**src/rtl/complex_addsub.sv**
```systemverilog
// rtl/complex_addsub.sv - registered complex adder/subtractor with per-component overflow
//
// Optional build macro: COMPLEX_ADDSUB_SATURATE_EN (clamp overflowing components).
// Ports:
//   clk       - clock, all state on rising edge
//   rst       - synchronous active-high reset
//   in_valid  - a, b, op valid this cycle
//   a, b      - packed signed complex operands {re[2W-1:W], im[W-1:0]}
//   op        - 0 = a+b, 1 = a-b (applies to both components)
//   s         - registered result {re, im}
//   out_valid - s and flags valid this cycle
//   ovf_re    - real component signed overflow
//   ovf_im    - imaginary component signed overflow
module complex_addsub #(
  parameter int W = 8
) (
  input  logic           clk,
  input  logic           rst,
  input  logic           in_valid,
  input  logic [2*W-1:0] a,
  input  logic [2*W-1:0] b,
  input  logic           op,
  output logic [2*W-1:0] s,
  output logic           out_valid,
  output logic           ovf_re,
  output logic           ovf_im
);

  logic [2*W-1:0] s_q, s_d;
  logic           valid_q;
  logic           ovf_re_q, ovf_re_d;
  logic           ovf_im_q, ovf_im_d;

  logic [W:0] re_full, im_full;
  logic [W-1:0] re_res, im_res;

  // W+1-bit add/subtract; subtraction is a + ~b + 1 so the most negative
  // operand is handled without a separate negation step.
  function automatic logic [W:0] addsub(input logic [W-1:0] x, input logic [W-1:0] y,
                                        input logic sub);
    logic [W:0] xe, ye;
    xe = {x[W-1], x};
    ye = {y[W-1], y};
    if (sub) begin
      ye = ~ye;
    end
    return xe + ye + {{W{1'b0}}, sub};
  endfunction

  // Bit W holds the true sign of the full result, so it picks the clamp
  // direction when the component overflows.
  function automatic logic [W-1:0] fit(input logic [W:0] full);
    logic [W-1:0] r;
    r = full[W-1:0];
`ifdef COMPLEX_ADDSUB_SATURATE_EN
    if (full[W] != full[W-1]) begin
      r = full[W] ? {1'b1, {(W-1){1'b0}}} : {1'b0, {(W-1){1'b1}}};
    end
`endif
    return r;
  endfunction

  always_comb begin
    re_full  = addsub(a[2*W-1:W], b[2*W-1:W], op);
    im_full  = addsub(a[W-1:0], b[W-1:0], op);
    re_res   = fit(re_full);
    im_res   = fit(im_full);
    s_d      = {re_res, im_res};
    ovf_re_d = re_full[W] ^ re_full[W-1];
    ovf_im_d = im_full[W] ^ im_full[W-1];
  end

  always_ff @(posedge clk) begin
    if (rst) begin
      s_q      <= '0;
      valid_q  <= 1'b0;
      ovf_re_q <= 1'b0;
      ovf_im_q <= 1'b0;
    end else begin
      valid_q <= in_valid;
      // Result and flags only load on valid input and otherwise hold.
      if (in_valid) begin
        s_q      <= s_d;
        ovf_re_q <= ovf_re_d;
        ovf_im_q <= ovf_im_d;
      end
    end
  end

  assign s         = s_q;
  assign out_valid = valid_q;
  assign ovf_re    = ovf_re_q;
  assign ovf_im    = ovf_im_q;

endmodule

```
**config.mk**
```make
export PLATFORM = ihp-sg13g2
export DESIGN_NAME = complex_addsub
export DESIGN_NICKNAME = d
export VERILOG_FILES = /design/src/rtl/complex_addsub.sv
export SDC_FILE = /design/constraint.sdc
export NUM_CORES = 1
export LEC_CHECK = 0
export BUFFER_PORTS_ARGS = -buffer_cell sg13g2_buf_2
export CORE_MARGIN = 20
export CORE_UTILIZATION = 35
export DETAILED_ROUTE_END_ITERATION = 7
export GPL_ROUTABILITY_DRIVEN = 0
export PLACE_DENSITY_LB_ADDON = 0.08
export SLEW_MARGIN = 20
export SYNTH_ARGS = -nofsm -noshare
export SYNTH_HDL_FRONTEND = slang
export SYNTH_SLANG_ARGS = --single-unit
```
**constraint.sdc**
```tcl
create_clock -name clk -period 1.5 [get_ports clk]
set_input_delay 0.15 -clock clk [delete_from_list [all_inputs] [get_ports clk]]
set_output_delay 0.15 -clock clk [all_outputs]
set_load 0.02 [all_outputs]
```
==> impl_metrics.ini, run 1 <==
[synth]
synth.area.mux_share_pct = 1.04
synthXorXnorAreaFrac_pct = 13.4
synthSimpleGateAreaFrac_pct = 26.6
synth_seq_area_share_pct = 26.8
yosysTopAreaCellShare_pct = 26.8
synth_comb_area_leader = simple AND/OR/NAND/NOR gates
netlist_area_sq_mm = 0.00347
synthCells = 269
ys_ff_latch = 19
yosys.area.top_type = dfrbpq_1
synth_area_leaders = dfrbpq_1 (27%), a21oi_1 (8.4%), o21ai_1 (7.8%), xor2_1 (7.5%), nor2_1 (6.5%)
avgSynthCellArea_sq_um = 12.9
ys_warn_count = 1
synth_compound_area_share_pct = 24.0
yosysUniqueCellTypes = 30

[route]
route.vias.total = 1932
wire_per_inst_um = 21.9
routed_wirelength_um = 7770
routedLengthmetal2_um = 4330
wl_metal4_um = 42
dr_wl_metal3_um = 3400
drt_iter0_drc = 72
dr.pass1.iters = 4
routed.top_layer = Metal4
antenna_left = 0
via_per_inst = 5.44
drcViolationCount = 0

[clocking]
clkSinkCount = 19
postCtsResizedCells = 0
clk_pin_slew_ns = 0.05
numCtsBuffers = 5
clk_latency_ns = 0.18
cts_setup_buffers = 0
cts_tree = built
holdBufCountCts = 0
cts_root_buf = buf_4
cts_max_path_buffers = 2
h-tree-depth = 2

[timing]
final_max_slew_viol_count = 0
max_freq_mhz = 801
whs_ns = 0.171
hold_violations = 0
worst_pin_slew_ns = 0.239
finalCritPeriodShare_pct = 83.3
clock_skew_ns = 0
finalSetupViolCount = 0
drv_fanout = 0
relSlewSlack_pct = 90.5
fin_ws_ns = 0.251
tns_ns = 0
rsz0062_at_grt = false
fin_crit_ns = 1.25

[worst_setup_path]
worstPathCellList = buf_2 -> buf_2 -> xor2_1 -> inv_1 -> nor2_1 -> a221oi_1 -> buf_1 -> o21ai_1 -> mux2_1 -> nor2_2
critPathKind = in2reg
cp_data_arrival_time_ns = 1.32
critPathLaunchType = primary input
crit_path_end_kind = flop
cp_slowest_cell = mux2_1
timing.critical_path.buf_inv = 4
r2r_slack_ns = 0.92
cp_top_family = buffers and inverters
cp_slowest_stage_delay_ns = 0.21
required_ns = 1.57
worstPathMaxFanout = 8
crit_top_cell = buf_2

[final_layout]
final_area_sq_mm = 0.00414
seqCellArea_sq_um = 931
drive_above_1_share_pct = 19.2
nets = 392
area_delta_synth_final_pct = 19.0
multi_input_area_sq_mm = 0.00226
fill_cells = 635
final_util_pct = 44.0
n_antenna_cell = 0
final_cells = 355

[global_routing]
grt-ovfl-total = 0
grt_pass1_vias = 2020
grt.total_usage_pct = 5.58
grt_max_degree = 9
antenna_found_initial = 0
grt_pass1_wl_um = 12300

[place]
place_inst = 349
dp_worst_setup_slack_ns = 0.0702
io_buffers = 54
dpl_cell_area_sq_mm = 0.00406
dpl.hpwl_um = 6510

[floorplan]
dieArea_sq_mm = 0.0195
core.rowCount = 25
nWellTaps = 0
die_x_um = 140
die_height_um = 140
start_util_pct = 37.0
io_pins = 55
core_area_sq_mm = 0.00939

[power]
cellPowerDensity_mw_per_mm2 = 344
total_power_mw = 1.42
p_leak_nw = 337
worst_ir_drop_vdd_v = 0.00240

[flow_run]
max_cap_viol_count = 0

[status]
status = completed

[worst_hold_path]
hold_path.class = in2reg
-- cells by family (layout without fill, tap and decap cells) --
family / after synthesis / count (layout)
other: 1 / 19
buffers and inverters: 29 / 97
AND/OR/NAND/NOR: 104 / 104
multiplexers: 2 / 2
AO/OA/AOI/OAI: 82 / 82
XOR/XNOR: 32 / 32
flip-flops: 19 / 19
-- path summary, 6_finish.rpt --
path / start / to / cells after the start
max reg2reg: s[12] / s[12] / 3
min reg2reg: s[14] / s[14] / 2
min: rst / s[11] / 2
max: op / ovf_im / 10
-- cell type report --
type	count	area share, %
clock buffer	5	1.76
tie	19	3.33
multi-input combinational	220	54.6
clock inverter	1	0.132
timing repair buffer	71	14.9
inverter	20	2.76
sequential	19	22.5
-- metal layers --
layer   up-vias  track usage [%]
Metal2      824             14.1
Metal4        0                0
Metal1     1099                -
Metal5        -                0
Metal3        9             8.85
-- synth_stat cells --
cell type and count:
a21oi_1 32, nor2_1 31, o21ai_1 30, dfrbpq_1 19, nor3_1 18, xor2_1 18
inv_1 17, xnor2_1 14, nand2_1 13, a221oi_1 10, a21o_1 7, and3_1 6
nand2b_1 6, nand3_1 6, nor2b_1 6, buf_1 5, or3_1 5, and2_1 4
or2_1 4, inv_2 3, a22oi_1 2, and4_1 2, buf_16 2, mux2_1 2
nor2_2 2, a21o_2 1, buf_4 1, buf_8 1, or3_2 1, tiehi 1
-- power by group --
part / internal, mW / total (mW) / switching (mW)
Sequential: 0.742 / 0.757 / 0.0150
Combinational: 0.178 / 0.417 / 0.239
Clock: 0.125 / 0.248 / 0.123
-- placed cells by master, fill, tap and decap left out, types with 10 or more instances in the layout --
| master | synthesis | routed |
|---|---|---|
| dfrbpq_1 | 19 | 19 |
| a221oi_1 | 10 | 10 |
| xnor2_1 | 14 | 14 |
| nor3_1 | 18 | 18 |
| tiehi | 1 | 19 |
| buf_2 | 0 | 56 |
| xor2_1 | 18 | 18 |
| buf_1 | 5 | 15 |
| inv_1 | 17 | 18 |
| a21oi_1 | 32 | 32 |
| nor2_1 | 31 | 31 |
| nand2_1 | 13 | 13 |
| o21ai_1 | 30 | 30 |
-- registers in the layout, indices dropped and copies added, names as in the netlist --
| signal | count |
|---|---|
| ovf_re | 1 |
| out_valid | 1 |
| s | 16 |
| ovf_im | 1 |
Power figures use the tool's default switching activity.
==> inputs of run 2 (changes only) <==
Clock period 1.5 ns to 1 ns, I/O delays scaled along.
==> impl_metrics.ini, run 2 (synthesized netlist as in run 1, its figures left out) <==
[timing]
fin_ws_ns = -0.0607
finalCritPeriodShare_pct = 106
max_freq_mhz = 943
hold_violations = 0
finalSetupViolCount = 8
relSlewSlack_pct = 92.1
clock_skew_ns = 0
final_max_slew_viol_count = 0
rsz0062_at_grt = true
whs_ns = 0.125
drv_fanout = 0
fin_crit_ns = 1.06
worst_pin_slew_ns = 0.199

[worst_setup_path]
r2r_slack_ns = 0.41
cp_data_arrival_time_ns = 1.14
critPathKind = in2reg
crit_path_end_kind = flop
critPathLaunchType = primary input
required_ns = 1.08
worstPathMaxFanout = 8

[flow_run]
max_cap_viol_count = 0

[final_layout]
final_cell_mix = buf_1 (77), buf_2 (56), o21ai_1 (30)
drive_above_1_share_pct = 23.8
largest_reg_flops = 16
fill_cells = 581
n_antenna_cell = 0
area_delta_synth_final_pct = 47.2
nets = 469
final_cells = 432
final_common_cell = buf_1

[floorplan]
start_util_pct = 37.0
nWellTaps = 0
dieArea_sq_mm = 0.0195
die_height_um = 140
core.rowCount = 25
core_area_sq_mm = 0.00939
io_pins = 55
die_x_um = 140

[route]
dr_wl_metal3_um = 3800
routedLengthmetal2_um = 4990
route.vias.total = 2253
drt_iter0_drc = 91
wl_metal4_um = 65
wire_per_inst_um = 20.5
antenna_left = 0
drcViolationCount = 0
routed.top_layer = Metal4
via_per_inst = 5.22
routed_wirelength_um = 8860
dr.pass1.iters = 4

[power]
clkPwrFrac_pct = 16.0
combPwrFrac_pct = 35.1
switchingPower_mw = 0.625
cellPowerDensity_mw_per_mm2 = 454
p_int_mw = 1.70
total_power_mw = 2.32
worst_ir_drop_vdd_v = 0.00459
pwr-share-seq_pct = 48.9
netSwitchingFraction_pct = 26.9
p_leak_nw = 294

[clocking]
cts_root_buf = buf_4
h-tree-depth = 2
cts_max_path_buffers = 2
clk_pin_slew_ns = 0.04
numCtsBuffers = 5
holdBufCountCts = 0
clkSinkCount = 19
cts_tree = built
clk_latency_ns = 0.19

[global_routing]
grt.total_usage_pct = 6.23
grt_pass1_vias = 2363
grt_pass1_wl_um = 14100
grt_max_degree = 9
antenna_found_initial = 0
grt-ovfl-total = 0

[place]
place_inst = 422
io_buffers = 54
dpl.hpwl_um = 7170

[status]
status = finished, violations left
violations = setup timing

[worst_hold_path]
hold_path.class = in2reg
[run 2: cell types whose count changed in the layout (fill, tap and decap cells not counted), moves of 3 or more]
cell     before  now
buf_4         5    8
buf_1        15   77
buf_8         0    8
nor3_1       18   11
a21oi_2       0    8
buf_16        0    4
nor2_2        2    5
nor2_1       31   28
a21oi_1      32   24
nor3_2        0    7
[run 2: routing by layer]
layer	GRT usage (%)	vias up
Metal5	0	-
Metal1	-	1256
Metal3	9.93	18
Metal4	0	0
Metal2	15.7	979
[run 2: power groups by stage]
stage	logic, mW	registers [mW]	clock network, mW
3_5_place_dp	0.724	1.15	0
3_3_place_gp	0.715	1.15	0
6_report	0.816	1.14	0.371
4_1_cts	0.776	1.14	0.379
2_1_floorplan	0.387	1.19	0
5_1_grt	0.904	1.14	0.409
[run 2: area by class of cell]
type                       instances  area (sq um)  share of cell area [%]
multi-input combinational        220          2370                    46.3
tie                               19           138                    2.70
inverter                          20           120                    2.34
sequential                        19           931                    18.2
clock inverter                     1          5.44                   0.106
clock buffer                       5          72.6                    1.42
timing repair buffer             148          1480                    29.0
[run 2: final timing paths]
kind,startpoint,to,depth (start not counted)
worst max-delay path,op,s[15],11
worst max register to register,s[4],s[4],3
worst min-delay path,rst,s[13],2
worst min register to register,s[5],s[5],2
[run 2: repair_timing]
item	CTS	global route
endpoints found under the hold margin	0	0
setup buffers	5	2
pin swaps	21	28
gates resized for setup	23	25
gates cloned	0	0
setup endpoints to repair	12	13
[run 2: worst max-delay path: stages]
cell	delay, ns
buf_16	0.06
buf_16	0.06
buf_4	0.10
xor2_1	0.14
inv_2	0.06
a21oi_2	0.07
o21ai_1	0.06
o21ai_1	0.19
buf_2	0.14
and3_1	0.13
nor3_2	0.03
[run 2: per-stage QoR]
| stage | setup TNS [ns] | util (%) | area (sq um) | setup WS, ns |
|---|---|---|---|---|
| final | -0.245 | 54.5 | 5110 | -0.0607 |
| after global routing | -1.02 | 54.5 | 5110 | -0.152 |
| after CTS | -0.237 | 52.8 | 4960 | -0.0688 |
| after detailed placement | -3.48 | 49.4 | 4630 | -0.376 |
| after global placement | -3.10 | 49.4 | 4630 | -0.312 |
| after floorplan | -1.15 | - | 3610 | -0.164 |
==> inputs of run 3 (changes only) <==
Settings changed: RECOVER_POWER from default to 100.
==> impl_metrics.ini, run 3 (synthesized netlist as in run 1, its figures left out) <==
[clocking]
holdBufCountCts = 0
cts_max_path_buffers = 2
h-tree-depth = 2
clkSinkCount = 19
cts_tree = built
numCtsBuffers = 5
cts_root_buf = buf_4
clk_pin_slew_ns = 0.04
clk_latency_ns = 0.19

[final_layout]
final_cell_mix = buf_1 (97), buf_2 (36), o21ai_1 (30)
nets = 469
final_common_cell = buf_1
drive_above_1_share_pct = 19.2
area_delta_synth_final_pct = 46.1
n_antenna_cell = 0
largest_reg_flops = 16
final_util_pct = 54.1
multi_input_area_sq_mm = 0.00237
seqCellArea_sq_um = 931
fill_cells = 592

[route]
antenna_left = 0
via_per_inst = 5.23
drt_iter0_drc = 80
dr.pass1.iters = 4
drcViolationCount = 0
routed_wirelength_um = 8820
route.vias.total = 2260
wire_per_inst_um = 20.4

[floorplan]
core_area_sq_mm = 0.00939
start_util_pct = 37.0
core.rowCount = 25
dieArea_sq_mm = 0.0195
die_x_um = 140
nWellTaps = 0
die_height_um = 140
io_pins = 55

[power]
netSwitchingFraction_pct = 27.0
total_power_mw = 2.31
switchingPower_mw = 0.622
p_leak_nw = 293
cellPowerDensity_mw_per_mm2 = 454
pwr-share-seq_pct = 49.2
clkPwrFrac_pct = 16.0
combPwrFrac_pct = 34.8
worst_ir_drop_vdd_v = 0.00464
p_int_mw = 1.68

[global_routing]
grt_pass1_vias = 2363
antenna_found_initial = 0
grt_pass1_wl_um = 14100
grt.total_usage_pct = 6.23
grt_max_degree = 9
grt-ovfl-total = 0

[place]
io_buffers = 54
dp_worst_setup_slack_ns = -0.376
dpl.hpwl_um = 7170

[worst_setup_path]
r2r_slack_ns = 0.41
crit_path_end_kind = flop
critPathLaunchType = primary input
r2r_cells = 3
worstPathMaxFanout = 8
critPathKind = in2reg
required_ns = 1.08
cp_data_arrival_time_ns = 1.14

[timing]
tns_ns = -0.252
max_freq_mhz = 942
fin_crit_ns = 1.06
worst_pin_slew_ns = 0.199
clock_skew_ns = 0
hold_violations = 0
drv_fanout = 0
finalCritPeriodShare_pct = 106
fin_ws_ns = -0.0615
whs_ns = 0.128
finalSetupViolCount = 8
relSlewSlack_pct = 92.1
final_max_slew_viol_count = 0
rsz0062_at_grt = true

[status]
status = finished, violations left
violations = setup timing

[worst_hold_path]
holdPathStages = 2
hold_path.class = in2reg

[flow_run]
max_cap_viol_count = 0
[run 3: cell count changes in the layout (fill, tap and decap cells not counted)]
cell	before	now
buf_1	77	97
buf_2	56	36
[run 3: routing by layer]
layer | routed length (um) | vias to the layer above | GRT usage (%)
Metal1 | - | 1256 | -
Metal2 | 4940 | 985 | 15.7
Metal3 | 3800 | 19 | 9.93
Metal4 | 76 | 0 | 0
Metal5 | 0 | - | 0
[run 3: layout make-up]
| class | instances | share of cell area [%] |
|---|---|---|
| inverters | 20 | 2.36 |
| multi-input cells | 220 | 46.6 |
| flip-flops and latches | 19 | 18.3 |
| clock buffers | 5 | 1.43 |
| tie cells | 19 | 2.72 |
| repair buffers | 148 | 28.4 |
| clock inverters | 1 | 0.107 |
[run 3: per-stage QoR]
step	instances	instance area, sq um
finish	432	5080
global route	432	5080
CTS	433	4960
detailed placement	422	4630
global placement	422	4630
floorplan	287	3610
[run 3: power by group through the flow]
| stage | logic (mW) | clock network [mW] | registers (mW) |
|---|---|---|---|
| CTS | 0.776 | 0.379 | 1.14 |
| global placement | 0.715 | 0 | 1.15 |
| detailed placement | 0.724 | 0 | 1.15 |
| floorplan | 0.387 | 0 | 1.19 |
| finish | 0.802 | 0.369 | 1.13 |
| global route | 0.889 | 0.409 | 1.14 |
[run 3: final timing paths]
check / from / endpoint
max: op / s[15]
min: rst / s[13]
max reg2reg: s[4] / s[4]
min reg2reg: s[5] / s[5]
[run 3: critical path, stage by stage]
cell,delay (ns)
buf_16,0.06
buf_16,0.06
buf_4,0.10
xor2_1,0.14
inv_2,0.06
a21oi_2,0.07
o21ai_1,0.06
o21ai_1,0.19
buf_2,0.14
and3_1,0.13
nor3_2,0.03
[run 3: what timing repair did]
| item | 4_1_cts | 5_1_grt |
|---|---|---|
| resized for setup | 23 | 25 |
| endpoints found under the setup margin | 12 | 13 |
| hold endpoints to repair | 0 | 0 |
| setup buffers | 5 | 2 |
| pin swaps | 21 | 28 |
